===== src/rtl/proc_core_param_pkg.sv =====
// Shared encodings for the parametrised load/store core: opcodes, memory
// handshake codes, FSM state codes, error codes and a width helper.
package proc_core_param_pkg;

    // Opcodes (4-bit field; anything above 7 is illegal)
    localparam logic [3:0] OP_NOP  = 4'd0;
    localparam logic [3:0] OP_SET  = 4'd1;
    localparam logic [3:0] OP_GET  = 4'd2;
    localparam logic [3:0] OP_LD   = 4'd3;
    localparam logic [3:0] OP_ST   = 4'd4;
    localparam logic [3:0] OP_ADD  = 4'd5;
    localparam logic [3:0] OP_JMP  = 4'd6;
    localparam logic [3:0] OP_HALT = 4'd7;

    // Memory handshake codes driven on rwToMem
    localparam logic [1:0] MEM_IDLE = 2'd0;
    localparam logic [1:0] MEM_RD   = 2'd1;
    localparam logic [1:0] MEM_WT   = 2'd2;

    // CPU states (3-bit, legacy-compatible)
    localparam logic [2:0] ST_FETCH = 3'd0;
    localparam logic [2:0] ST_EXE   = 3'd1;
    localparam logic [2:0] ST_MEM   = 3'd2;
    localparam logic [2:0] ST_HALT  = 3'd3;
    localparam logic [2:0] ST_ERR   = 3'd4;

    // Sticky error codes
    localparam logic [1:0] ERR_NONE    = 2'd0;
    localparam logic [1:0] ERR_ILLOP   = 2'd1;
    localparam logic [1:0] ERR_BADREG  = 2'd2;
    localparam logic [1:0] ERR_TIMEOUT = 2'd3;

    // Register-index field width: at least one bit even for tiny files
    function automatic int ridx_width(input int n);
        return (n <= 2) ? 1 : $clog2(n);
    endfunction

endpackage


===== src/rtl/proc_regfile.sv =====
// REG_NUM x WORD_W register file: one write port, one combinational read
// port, asynchronous clear. Out-of-range indices read as zero and never write.
module proc_regfile #(
    parameter int WORD_W  = 8,
    parameter int REG_NUM = 4,
    parameter int RIDX_W  = 2
) (
    input  logic              clk,
    input  logic              rst,
    input  logic              i_we,
    input  logic [RIDX_W-1:0] i_waddr,
    input  logic [WORD_W-1:0] i_wdata,
    input  logic [RIDX_W-1:0] i_raddr,
    output logic [WORD_W-1:0] o_rdata
);

    logic [WORD_W-1:0] r_mem [REG_NUM];
    logic              w_waddr_ok;
    logic              w_raddr_ok;

    assign w_waddr_ok = (32'(i_waddr) < 32'(REG_NUM));
    assign w_raddr_ok = (32'(i_raddr) < 32'(REG_NUM));

    // Register storage: cleared on reset, written when enabled and in range
    always_ff @(posedge clk or posedge rst) begin
        if (rst) begin
            for (int i = 0; i < REG_NUM; i++) begin
                r_mem[i] <= {WORD_W{1'b0}};
            end
        end else if (i_we && w_waddr_ok) begin
            r_mem[i_waddr] <= i_wdata;
        end
    end

    // Combinational read, guarded against indices past the last register
    always_comb begin
        if (w_raddr_ok) begin
            o_rdata = r_mem[i_raddr];
        end else begin
            o_rdata = {WORD_W{1'b0}};
        end
    end

endmodule


===== src/rtl/proc_core_param.sv =====
// Parametrised multi-cycle load/store core: FETCH -> EXE (-> MEM) -> FETCH,
// with a bounded memory wait, sticky error codes and a sticky halt state.
module proc_core_param
    import proc_core_param_pkg::*;
#(
    parameter  int WORD_W  = 8,
    parameter  int ADDR_W  = 8,
    parameter  int PC_W    = 8,
    parameter  int REG_NUM = 4,
    parameter  int TIMEOUT = 15,
    localparam int RIDX_W  = ridx_width(REG_NUM),
    localparam int INSTR_W = 4 + RIDX_W + WORD_W
) (
    input  logic               clk,
    input  logic               reset,
    input  logic [INSTR_W-1:0] instruction,
    output logic [PC_W-1:0]    pcCounter,
    output logic [WORD_W-1:0]  data,
    output logic [1:0]         rwToMem,
    output logic [ADDR_W-1:0]  addrToMem,
    output logic [WORD_W-1:0]  dataToMem,
    input  logic               rdEn,
    input  logic               wtEn,
    input  logic [WORD_W-1:0]  dataFromMem,
    output logic [1:0]         errCode,
    output logic               halted
);

    // Last MEM wait count before a timeout is declared
    localparam logic [7:0] TO_LAST = 8'(TIMEOUT - 1);

    logic [2:0]         r_state;
    logic [INSTR_W-1:0] r_ir;
    logic [PC_W-1:0]    r_pc;
    logic [WORD_W-1:0]  r_data;
    logic [1:0]         r_rw;
    logic [ADDR_W-1:0]  r_addr;
    logic [WORD_W-1:0]  r_dto;
    logic [1:0]         r_err;
    logic               r_halted;
    logic [7:0]         r_wait;

    logic [3:0]         w_op;
    logic [RIDX_W-1:0]  w_reg;
    logic [WORD_W-1:0]  w_imm;
    logic               w_reg_ok;
    logic [PC_W-1:0]    w_jmp_target;
    logic [WORD_W-1:0]  w_rdata;
    logic               w_we;
    logic [WORD_W-1:0]  w_wdata;
    logic               w_mem_done;

    assign w_op     = r_ir[INSTR_W-1 -: 4];
    assign w_reg    = r_ir[WORD_W +: RIDX_W];
    assign w_imm    = r_ir[WORD_W-1:0];
    assign w_reg_ok = (32'(w_reg) < 32'(REG_NUM));

    // A read completes only on rdEn, a write only on wtEn; the other is ignored
    assign w_mem_done = ((r_rw == MEM_RD) && rdEn) || ((r_rw == MEM_WT) && wtEn);

    // Jump target: truncate the immediate, or zero-extend when PC is wider
    generate
        if (PC_W <= WORD_W) begin : g_jt_trunc
            assign w_jmp_target = w_imm[PC_W-1:0];
        end else begin : g_jt_ext
            assign w_jmp_target = {{(PC_W-WORD_W){1'b0}}, w_imm};
        end
    endgenerate

    proc_regfile #(
        .WORD_W (WORD_W),
        .REG_NUM(REG_NUM),
        .RIDX_W (RIDX_W)
    ) u_regfile (
        .clk    (clk),
        .rst    (reset),
        .i_we   (w_we),
        .i_waddr(w_reg),
        .i_wdata(w_wdata),
        .i_raddr(w_reg),
        .o_rdata(w_rdata)
    );

    // Register-file write: SET/ADD in EXE, load data on the completing MEM edge
    always_comb begin
        w_we    = 1'b0;
        w_wdata = {WORD_W{1'b0}};
        case (r_state)
            ST_EXE: begin
                if (!w_op[3] && w_reg_ok) begin
                    case (w_op)
                        OP_SET: begin
                            w_we    = 1'b1;
                            w_wdata = w_imm;
                        end
                        OP_ADD: begin
                            w_we    = 1'b1;
                            w_wdata = w_rdata + w_imm;
                        end
                        default: begin
                            w_we    = 1'b0;
                            w_wdata = {WORD_W{1'b0}};
                        end
                    endcase
                end else begin
                    w_we = 1'b0;
                end
            end
            ST_MEM: begin
                if ((r_rw == MEM_RD) && rdEn) begin
                    w_we    = 1'b1;
                    w_wdata = dataFromMem;
                end else begin
                    w_we = 1'b0;
                end
            end
            default: begin
                w_we = 1'b0;
            end
        endcase
    end

    // Main FSM and all registered outputs
    always_ff @(posedge clk or posedge reset) begin
        if (reset) begin
            r_state  <= ST_FETCH;
            r_ir     <= {INSTR_W{1'b0}};
            r_pc     <= {PC_W{1'b0}};
            r_data   <= {WORD_W{1'b0}};
            r_rw     <= MEM_IDLE;
            r_addr   <= {ADDR_W{1'b0}};
            r_dto    <= {WORD_W{1'b0}};
            r_err    <= ERR_NONE;
            r_halted <= 1'b0;
            r_wait   <= 8'd0;
        end else begin
            case (r_state)
                ST_FETCH: begin
                    r_ir    <= instruction;
                    r_pc    <= r_pc + {{(PC_W-1){1'b0}}, 1'b1};
                    r_rw    <= MEM_IDLE;
                    r_state <= ST_EXE;
                end
                ST_EXE: begin
                    if (w_op[3]) begin
                        r_err   <= ERR_ILLOP;
                        r_state <= ST_ERR;
                    end else if (!w_reg_ok) begin
                        r_err   <= ERR_BADREG;
                        r_state <= ST_ERR;
                    end else begin
                        case (w_op)
                            OP_GET: begin
                                r_data  <= w_rdata;
                                r_state <= ST_FETCH;
                            end
                            OP_JMP: begin
                                r_pc    <= w_jmp_target;
                                r_state <= ST_FETCH;
                            end
                            OP_LD: begin
                                r_rw    <= MEM_RD;
                                r_addr  <= w_imm[ADDR_W-1:0];
                                r_wait  <= 8'd0;
                                r_state <= ST_MEM;
                            end
                            OP_ST: begin
                                r_rw    <= MEM_WT;
                                r_addr  <= w_imm[ADDR_W-1:0];
                                r_dto   <= w_rdata;
                                r_wait  <= 8'd0;
                                r_state <= ST_MEM;
                            end
                            OP_HALT: begin
                                r_halted <= 1'b1;
                                r_state  <= ST_HALT;
                            end
                            default: begin
                                // NOP, SET, ADD: regfile side handles writes
                                r_state <= ST_FETCH;
                            end
                        endcase
                    end
                end
                ST_MEM: begin
                    if (w_mem_done) begin
                        r_rw    <= MEM_IDLE;
                        r_state <= ST_FETCH;
                    end else if (r_wait == TO_LAST) begin
                        r_err   <= ERR_TIMEOUT;
                        r_rw    <= MEM_IDLE;
                        r_state <= ST_ERR;
                    end else begin
                        r_wait <= r_wait + 8'd1;
                    end
                end
                ST_HALT, ST_ERR: begin
                    r_rw <= MEM_IDLE;
                end
                default: begin
                    r_rw    <= MEM_IDLE;
                    r_err   <= ERR_ILLOP;
                    r_state <= ST_ERR;
                end
            endcase
        end
    end

    assign pcCounter = r_pc;
    assign data      = r_data;
    assign rwToMem   = r_rw;
    assign addrToMem = r_addr;
    assign dataToMem = r_dto;
    assign errCode   = r_err;
    assign halted    = r_halted;

endmodule


===== config.mk =====
export PLATFORM = ihp-sg13g2
export DESIGN_NAME = proc_core_param
export DESIGN_NICKNAME = d
export VERILOG_FILES = /design/src/rtl/proc_core_param_pkg.sv /design/src/rtl/proc_regfile.sv /design/src/rtl/proc_core_param.sv
export SDC_FILE = /design/constraint.sdc
export NUM_CORES = 1
export LEC_CHECK = 0
export BUFFER_PORTS_ARGS = -buffer_cell sg13g2_buf_2
export CORE_ASPECT_RATIO = 1.4
export CORE_MARGIN = 17
export CORE_UTILIZATION = 48
export DETAILED_ROUTE_END_ITERATION = 10
export HOLD_SLACK_MARGIN = 0.1
export PLACE_DENSITY = 0.69
export SYNTH_ARGS = -nofsm -noshare
export SYNTH_HDL_FRONTEND = slang
export SYNTH_SLANG_ARGS = --single-unit

===== constraint.sdc =====
create_clock -name clk -period 2.8 [get_ports clk]
set_input_delay 0.28 -clock clk [delete_from_list [all_inputs] [get_ports clk]]
set_output_delay 0.28 -clock clk [all_outputs]
set_load 0.03 [all_outputs]

==> results of run 1 <==
cell usage after synthesis:
| library cell | n |
|---|---|
| dfrbpq_1 | 94 |
| nand3b_1 | 3 |
| nor4_1 | 2 |
| mux2_1 | 54 |
| nor2_1 | 30 |
| a21oi_1 | 22 |
| and4_1 | 2 |
| a21o_1 | 5 |
| and3_1 | 3 |
| nand2_2 | 1 |
| buf_16 | 1 |
| o21ai_1 | 42 |
| a22oi_1 | 10 |
| nand2b_1 | 12 |
| nor2b_1 | 9 |
| nand3_1 | 25 |
| or2_1 | 5 |
| mux4_1 | 8 |
| nand4_1 | 7 |
| nand2_1 | 39 |
| buf_2 | 7 |
| nor3_2 | 2 |
| inv_1 | 22 |
| xnor2_1 | 8 |
| nor3_1 | 10 |
| buf_4 | 3 |
| xor2_1 | 7 |
| or4_1 | 1 |
| and2_1 | 17 |
| buf_1 | 28 |
| a221oi_1 | 3 |
per-layer routing:
| layer | part of all wire, % | track usage, % | vias to the layer above |
|---|---|---|---|
| Metal4 | 2.5 | 0.06094 | 0 |
| Metal1 | - | - | 1905 |
| Metal3 | 40 | 10.72 | 83 |
| Metal5 | 0 | 0 | - |
| Metal2 | 58 | 20.60 | 1689 |
power by group:
part,internal (mW),switching [mW]
registers,1.79,0
logic,0.0116,0.0211
clock network,0.857,0.394
total,2.66,0.415
layout make-up:
cell class,instances,area [µm²]
inverters,22,119.8
multi-input cells,327,3769
fillers,905,7620
repair buffers,99,831.0
flip-flops and latches,94,4605
clock buffers,17,749.3
clock inverters,2,10.89
worst paths after layout:
check	startpoint	end	slack [ps]
setup / recovery	r_ir[9]	u_regfile.r_mem[13]	700
hold / removal	instruction[1]	r_ir[1]	140
setup reg to reg	r_ir[9]	u_regfile.r_mem[13]	700
hold reg to reg	halted	halted	280
max in group asynchronous	reset	r_ir[11]	1670
min in group asynchronous	reset	u_regfile.r_mem[2]	350
worst max-delay path, delay by kind of cell, from the launching register on:
| family | cells | cell delay (ps) |
|---|---|---|
| AOI/OAI and AO/OA | 1 | 180 |
| DFF | 1 | 380 |
| muxes | 2 | 490 |
| buffers and inverters | 1 | 200 |
| and+or+nand+nor | 4 | 600 |
| xor gates and xnor gates | 1 | 120 |
per-stage QoR:
step / power [mW] / setup WS [ps] / hold slack [ps] / cells
global placement: 1.842 / 771.0 / 271.8 / 542
CTS: 3.095 / 709.8 / 128.8 / 561
global route: 3.145 / 524.6 / 121.8 / 561
floorplan: 1.827 / 690.6 / 274.4 / 482
finish: 3.077 / 700.1 / 144.3 / 561
detailed placement: 1.843 / 736.5 / 276.1 / 542
cell families after synthesis:
logic type / Yosys count / share of synthesized area (%)
AOI/OAI and AO/OA: 82 / 8.998
xor gates and xnor gates: 15 / 2.461
buffers and inverters: 61 / 5.372
DFF: 94 / 52.04
muxes: 62 / 14.52
and+or+nand+nor: 168 / 16.61
state kept, by name (all words and copies together), names as in the netlist:
signal / count
u_regfile.r_mem: 32
r_ir: 14
addrToMem: 8
dataToMem: 8
data: 8
pcCounter: 8
r_wait: 8
r_state: 3
errCode: 2
rwToMem: 2
halted: 1
==> out/metrics.csv, run 1 <==
metric;value;unit
status;finished, violations left;
failing checks;fanout limit;
pin count of the biggest net entering global routing;17;
kind of critical path;reg2reg;
I/O pin count;63;
Post-route DRC;0;
CP max stage delay;380;ps
max-fanout violation count;1;
nets;587;
wire length of the first global-routing pass;25020;µm
Slew @ Worst Pin;401.1;ps
setup violators final;0;
number of global-route vias before repair;3765;
cell area power density;305.1;nW/µm²
Starting Density;49.98;%
Setup Buffers After CTS;0;
Final Wtd Congestion;0.4694;
post-cts gate resize count;0;
area leader, netlist;dfrbpq_1;
antenna cells;0;
total length of routed Metal3 wires;6368;µm
RSZ-0062 raised after global routing;false;
Avg Inst Size Synth;18.36;µm²
core region area;17700;µm²
Core Util, Final;56.96;%
Arr. time, crit path;2270;ps
synth top area cells;dfrbpq_1 (52%), mux2_1 (11%), o21ai_1 (4.3%), mux4_1 (3.4%), nand2_1 (3.2%);
GRT Overall Usage;7.608;%
Antenna Nets Post-Route;0;
ratio of cells with drive above 1 in the final layout;14.62;%
Core Rows;41;
H-tree Lvls;4;
Post-Route WL;15920;µm
total gr overflow;0;
cell depth of the worst flop-to-flop path;9;
Crit. End Element;flip-flop;
Post-Layout Inst Area;10080;µm²
clk buf depth;2;
Net Count, Synth;508;
worst skew pair latency;300;ps
clock skew;9.218;ps
Tapcell Cnt;0;
Peak VDD IR;2659;µV
Cells after Synth;482;
PortBufs;62;
Iter 0 DRT Violations;235;
Clk pin slew, worst setup/hold paths;30;ps
initial antenna violation count;0;
#FFs+latches synth;94;
overall via count from detail_route;3677;
DR WL Metal4;392;µm
Root Buffer;buf_8;
hold depth;3;
TritonCTS buffer count;17;
setup_tns;0;ps
Die Y-Extent;194.7;µm
Cell variety after synth;31;
worst relative slew slack;84.00;%
commonest non-fill, non-tap cell in the layout;dfrbpq_1;
Die W;148.8;µm
Worst Path Required;2970;ps
Area Growth Syn to Fin;13.96;%
Synth top area share;52.04;%
Tcrit/Tclk final;75.00;%
CTS tree;done;
yosys warns;1;
drt wl/cell;28.38;µm
drt pass-1 iters;4;
half-perimeter wire length after placement;12440;µm
wire length on Metal2;9158;µm
CP Launch Type;flip-flop;
Seq/Total Area, Yosys;52.04;%
final hold vios;0;
MaxCap Viol Count;0;
Mapped Area;8849;µm²
CP Cell Sequence;buf_1 -> mux4_1 -> or2_1 -> and4_1 -> nor3_2 -> nand3_1 -> xor2_1 -> o21ai_1 -> mux2_1;
Max Fclk;476.2;MHz
number of vias per cell;6.554;
slowest cell on the critical path;dfrbpq_1;
clock sinks;94;
Crit Path Max Fanout;8;
Max Slew Vio Count;0;
Worst Hold Class;in2reg;
cts hold-fix bufs;0;
cell leakage power;545.6;nW
die area;28950;µm²
most frequent cells in the layout;dfrbpq_1 (94), buf_2 (62), mux2_1 (54);
min Tclk post-route;2100;ps
placed instance area;9324;µm²
No activity file was read; power rests on OpenSTA's default activity.
==> inputs of run 2 (changes only) <==
==> constraint.sdc (replaced) <==
create_clock -name clk -period 2.1 [get_ports clk]
set_input_delay 0.21 -clock clk [delete_from_list [all_inputs] [get_ports clk]]
set_output_delay 0.21 -clock clk [all_outputs]
set_load 0.03 [all_outputs]
==> out/metrics.csv, run 2 (synthesized netlist as in run 1, its figures left out) <==
metric;value;unit;change
status;finished, violations left;;
failing checks;fanout limit;;
pre-CTS setup slack;147.0;ps;-589.5 ps
number of vias per cell;6.673;;+1.8%
ratio of cells with drive above 1 in the final layout;15.22;%;+0.61 points
Post-route DRC;0;;unchanged
cell leakage power;528.6;nW;-3.1%
hold depth;2;;-1
MaxCap Viol Count;0;;unchanged
total gr overflow;0;;unchanged
Worst Hold Class;in2reg;;
antenna cells;0;;unchanged
wire length on Metal2;8997;µm;-1.8%
Peak VDD IR;5262;µV;+98%
CP Launch Type;flip-flop;;
PortBufs;62;;unchanged
Area Growth Syn to Fin;16.61;%;
final hold vios;0;;unchanged
Fill cells;934;;+3.2%
Sw Ratio;13.45;%;-0.029 points
Antenna Nets Post-Route;0;;unchanged
crit path buf inv count;0;;-1
H-tree Lvls;4;;unchanged
Core Rows;41;;unchanged
final setup margin;195.7;ps;-504.3 ps
Die Y-Extent;194.7;µm;unchanged
Max Slew Vio Count;0;;unchanged
commonest non-fill, non-tap cell in the layout;dfrbpq_1;;
Crit Path Max Fanout;7;;-1
critical path's top delay family;simple AND/OR/NAND/NOR gates;;
setup_tns;0;ps;unchanged
Tcrit/Tclk final;90.68;%;+16 points
most frequent cells in the layout;dfrbpq_1 (92), buf_2 (66), mux2_1 (54);;
Flop pwr share;58.1;%;-0.2 points
Biggest register;u_regfile.r_mem;;
CP max stage delay;330;ps;-50 ps
Crit. End Element;flip-flop;;
overall via count from detail_route;3857;;+4.9%
RSZ-0062 raised after global routing;false;;
max-fanout violation count;1;;unchanged
TritonCTS buffer count;17;;unchanged
die area;28950;µm²;unchanged
max reg flops;32;;unchanged
pin count of the biggest net entering global routing;17;;unchanged
Tapcell Cnt;0;;unchanged
drt pass-1 iters;5;;+1
internal power;3.561;mW;+34%
Worst Path Required;2270;ps;-700 ps
Clk pin slew, worst setup/hold paths;30;ps;about the same
Post-Route WL;16150;µm;+1.4%
Arr. time, crit path;2080;ps;-190 ps
GRT Overall Usage;7.755;%;+0.15 points
Max Fclk;525.1;MHz;+10%
Crit path depth;9;;unchanged
DR WL Metal4;667;µm;+70%
worst relative slew slack;83.60;%;-0.40 points
NetSw;553.6;µW;+33%
CTS tree;done;;
cell depth of the worst flop-to-flop path;9;;unchanged
total length of routed Metal3 wires;6463;µm;+1.5%
wire length of the first global-routing pass;25680;µm;+2.6%
nets;604;;+2.9%
Slew @ Worst Pin;411.3;ps;+10.15 ps
Clk pwr share;40.5;%;-0.2 points
clock sinks;94;;unchanged
number of global-route vias before repair;3787;;+0.58%
clock skew;7.529;ps;-1.689 ps
I/O pin count;63;;unchanged
largest registers;u_regfile.r_mem (32), r_ir (14);;
Final Wtd Congestion;0.4706;;+0.26%
kind of critical path;reg2reg;;
CP Cell Sequence;mux4_1 -> or2_1 -> and2_1 -> and4_1 -> nor3_2 -> nand3_1 -> xor2_1 -> o21ai_1 -> mux2_1;;
min Tclk post-route;1904;ps;-195.7 ps
Die W;148.8;µm;unchanged
drt wl/cell;27.93;µm;-1.6%
core region area;17700;µm²;unchanged
half-perimeter wire length after placement;12530;µm;+0.72%
slowest cell on the critical path;mux4_1;;
Setup Buffers After CTS;0;;unchanged
cell area power density;398.8;nW/µm²;+31%
worst skew pair latency;300;ps;about the same
Iter 0 DRT Violations;239;;+1.7%
initial antenna violation count;0;;unchanged
clk buf depth;2;;unchanged
combinational fraction of design power;1.4;%;+0.3 points
setup violators final;0;;unchanged
Root Buffer;buf_8;;
Starting Density;49.98;%;unchanged
[run 2: stage by stage]
step	power [mW]	util, %	instances	hold WS [ps]	area (µm²)
2_1_floorplan	2.436	-	482	274.4	8849
3_3_place_gp	2.457	52.95	548	271.0	9375
3_5_place_dp	2.458	52.95	548	275.1	9375
4_1_cts	4.139	58.17	577	100.3	10300
5_1_grt	4.213	58.28	578	101.6	10320
6_report	4.115	58.28	578	114.5	10320
[run 2: worst paths after layout]
| check | startpoint | end | slack, ps |
|---|---|---|---|
| max in group asynchronous | reset | data[3] | 1300 |
| min reg2reg | data[2] | data[2] | 280 |
| min | instruction[11] | r_ir[11] | 110 |
| max | r_ir[9] | u_regfile.r_mem[5] | 200 |
| min in group asynchronous | reset | u_regfile.r_mem[16] | 180 |
| max reg2reg | r_ir[9] | u_regfile.r_mem[5] | 200 |
[run 2: layer usage]
layer	share of wire (%)	GRT usage [%]	vias to the layer above
Metal1	-	-	1944
Metal2	56	20.90	1784
Metal3	40	11.00	127
Metal4	4.1	0.06094	2
Metal5	0.11	0	-
[run 2: layout make-up]
| class | instances | area (µm²) | share of cell area, % |
|---|---|---|---|
| flip-flops and latches | 94 | 4609 | 44.66 |
| clock inverters | 2 | 10.89 | 0.1055 |
| repair buffers | 116 | 1061 | 10.29 |
| multi-input cells | 327 | 3769 | 36.52 |
| clock buffers | 17 | 749.3 | 7.262 |
| inverters | 22 | 119.8 | 1.161 |
[run 2: worst register-to-register path, stage delays in order, from the launching register on]
cell,delay (ps)
dfrbpq_2,270
mux4_1,330
or2_1,150
and2_1,130
and4_1,120
nor3_2,160
nand3_1,150
xor2_1,140
o21ai_1,200
mux2_1,160
[run 2: power by group through the flow]
stage                     registers (mW)  clock network, mW  logic (mW)
after floorplan                     2.42                  0      0.0165
after global placement              2.41                  0      0.0442
after detailed placement            2.41                  0      0.0455
after CTS                           2.39               1.69      0.0572
after global routing                2.39               1.76      0.0624
final                               2.39               1.67      0.0576
[run 2: timing repair]
action                                  4_1_cts  5_1_grt
endpoints found under the setup margin        0       15
gates resized for setup                       0        2
hold buffers                                 10        1
endpoints found under the hold margin        10        1
==> inputs of run 3 (changes only) <==
--- a/config.mk
+++ b/config.mk
@@ -9,6 +9,7 @@
 export CORE_ASPECT_RATIO = 1.4
 export CORE_MARGIN = 17
 export CORE_UTILIZATION = 48
+export CTS_CLUSTER_SIZE = 4
 export DETAILED_ROUTE_END_ITERATION = 10
 export HOLD_SLACK_MARGIN = 0.1
 export PLACE_DENSITY = 0.69
==> constraint.sdc (replaced) <==
create_clock -name clk -period 1.9 [get_ports clk]
set_input_delay 0.19 -clock clk [delete_from_list [all_inputs] [get_ports clk]]
set_output_delay 0.19 -clock clk [all_outputs]
set_load 0.03 [all_outputs]
==> out/metrics.csv, run 3 (synthesized netlist as in run 1, its figures left out) <==
metric;value;unit;change
status;finished, violations left;;
CP Launch Type;flip-flop;;
Iter 0 DRT Violations;257;;+7.5%
GRT Overall Usage;8.010;%;+0.26 points
Worst Setup EP;u_regfile.r_mem[28];;
Flop pwr share;58.0;%;about the same
total length of routed Metal3 wires;6674;µm;+3.3%
drt pass-1 iters;4;;-1
wire length on Metal2;9952;µm;+11%
clock sinks;94;;unchanged
placed instance area;9404;µm²;+0.31%
Reg2Reg Capture Point;u_regfile.r_mem[28];;
final hold vios;0;;unchanged
cell leakage power;517.1;nW;-2.2%
commonest non-fill, non-tap cell in the layout;dfrbpq_1;;
Slew @ Worst Pin;378.0;ps;-33.27 ps
cell depth of the worst flop-to-flop path;12;;+3
overall via count from detail_route;3937;;+2.1%
Peak VDD IR;4516;µV;-14%
core region area;17700;µm²;unchanged
Die W;148.8;µm;unchanged
Clk pwr share;40.5;%;about the same
Clk pin slew, worst setup/hold paths;30;ps;about the same
Crit. End Element;flip-flop;;
most frequent cells in the layout;dfrbpq_1 (92), buf_2 (68), mux2_1 (54);;
CTS tree;done;;
Max Slew Vio Count;0;;unchanged
Arr. time, crit path;1990;ps;-90 ps
I/O pin count;63;;unchanged
Area Growth Syn to Fin;19.83;%;
Die Y-Extent;194.7;µm;unchanged
PortBufs;62;;unchanged
Antenna Nets Post-Route;0;;unchanged
TritonCTS buffer count;17;;unchanged
nets;626;;+3.6%
clk buf depth;2;;unchanged
Crit Path Max Fanout;6;;-1
Biggest register;u_regfile.r_mem;;
number of vias per cell;6.562;;-1.7%
initial antenna violation count;0;;unchanged
total gr overflow;0;;unchanged
cell area power density;429.6;nW/µm²;+7.7%
Worst Hold Class;in2reg;;
clock skew;12.32;ps;+4.791 ps
worst setup path start;r_ir[9];;
kind of critical path;reg2reg;;
failing checks;fanout limit;;
pin count of the biggest net entering global routing;17;;unchanged
combinational fraction of design power;1.5;%;about the same
Core Rows;41;;unchanged
H-tree Lvls;4;;unchanged
max-fanout violation count;1;;unchanged
drt wl/cell;28.58;µm;+2.3%
RR Startpoint;r_ir[9];;
ratio of cells with drive above 1 in the final layout;16.50;%;+1.3 points
Power Total;4.555;mW;+11%
worst skew pair latency;300;ps;about the same
FF-to-FF setup slack;80;ps;-110 ps
Starting Density;49.98;%;unchanged
Final Wtd Congestion;0.4690;;-0.34%
half-perimeter wire length after placement;12860;µm;+2.6%
Post-Route WL;17150;µm;+6.2%
Max Fclk;549.8;MHz;+4.7%
worst relative slew slack;84.92;%;+1.3 points
Sw Ratio;13.55;%;+0.094 points
Post-Layout Inst Area;10600;µm²;+2.8%
Root Buffer;buf_8;;
MaxCap Viol Count;0;;unchanged
number of global-route vias before repair;3944;;+4.1%
DR WL Metal4;522;µm;-22%
largest registers;u_regfile.r_mem (32), r_ir (14);;
antenna cells;0;;unchanged
die area;28950;µm²;unchanged
min Tclk post-route;1819;ps;-85.56 ps
setup violators final;0;;unchanged
wire length of the first global-routing pass;26370;µm;+2.7%
max reg flops;32;;unchanged
Tapcell Cnt;0;;unchanged
Worst Path Required;2070;ps;-200 ps
Post-route DRC;0;;unchanged
NetSw;617.2;µW;+11%
pre-CTS setup slack;-34.45;ps;-181.5 ps
final setup margin;81.30;ps;-114.4 ps
internal power;3.937;mW;+11%
Tcrit/Tclk final;95.72;%;+5.0 points
run 3: per-stage QoR:
stage                     hold WS, ps  utilization, %  instances  setup TNS (ps)
after floorplan                 274.4               -        482               0
after global placement          272.7           53.12        552               0
after detailed placement        278.6           53.12        552          -249.5
after CTS                       100.9           58.69        584               0
after global routing            108.1           59.89        600          -94.97
final                           108.4           59.89        600               0
run 3: what timing repair did:
item,4_1_cts,5_1_grt
pin swaps,1,13
setup buffers,0,16
resized for setup,2,7
endpoints found under the hold margin,13,0
hold buffers,13,0
endpoints found under the setup margin,16,28
run 3: cell type report:
cell class,instances,area [µm²]
Inverter,22,121.6
Clock inverter,2,10.89
Multi-Input combinational cell,327,3792
Timing Repair Buffer,138,1321
Fill cell,916,7102
Clock buffer,17,749.3
Sequential cell,94,4609
run 3: routing by layer:
| layer | track usage, % | share of wire [%] |
|---|---|---|
| Metal2 | 21.44 | 58 |
| Metal3 | 11.41 | 39 |
| Metal4 | 0.1523 | 3.0 |
| Metal5 | 0 | 0 |
run 3: critical path, stage by stage, from the launching register on:
cell and delay [ps]:
dfrbpq_2 230, buf_8 100, mux4_1 150, buf_1 110, nand3_1 90, a221oi_1 220
o21ai_1 140, and3_1 110, o21ai_1 100, xor2_1 140, o21ai_1 90, buf_2 100
mux2_1 120
run 3: how the worst min path moves through the flow:
stage / start / to / slack [ps] / depth (start not counted)
floorplan: u_regfile.r_mem[15] / u_regfile.r_mem[15] / 270 / 2
finish: instruction[9] / r_ir[9] / 110 / 2
CTS: instruction[9] / r_ir[9] / 100 / 2
global route: instruction[9] / r_ir[9] / 110 / 2
global placement: dataToMem[2] / dataToMem[2] / 270 / 2
detailed placement: halted / halted / 280 / 1
run 3: power groups by stage:
stage                     combinational [mW]  clock (mW)  sequential, mW
after floorplan                       0.0184           0            2.67
after global placement                0.0493           0            2.67
after detailed placement              0.0506           0            2.67
after CTS                             0.0670        1.87            2.64
after global routing                  0.0722        1.94            2.64
final                                 0.0662        1.85            2.64
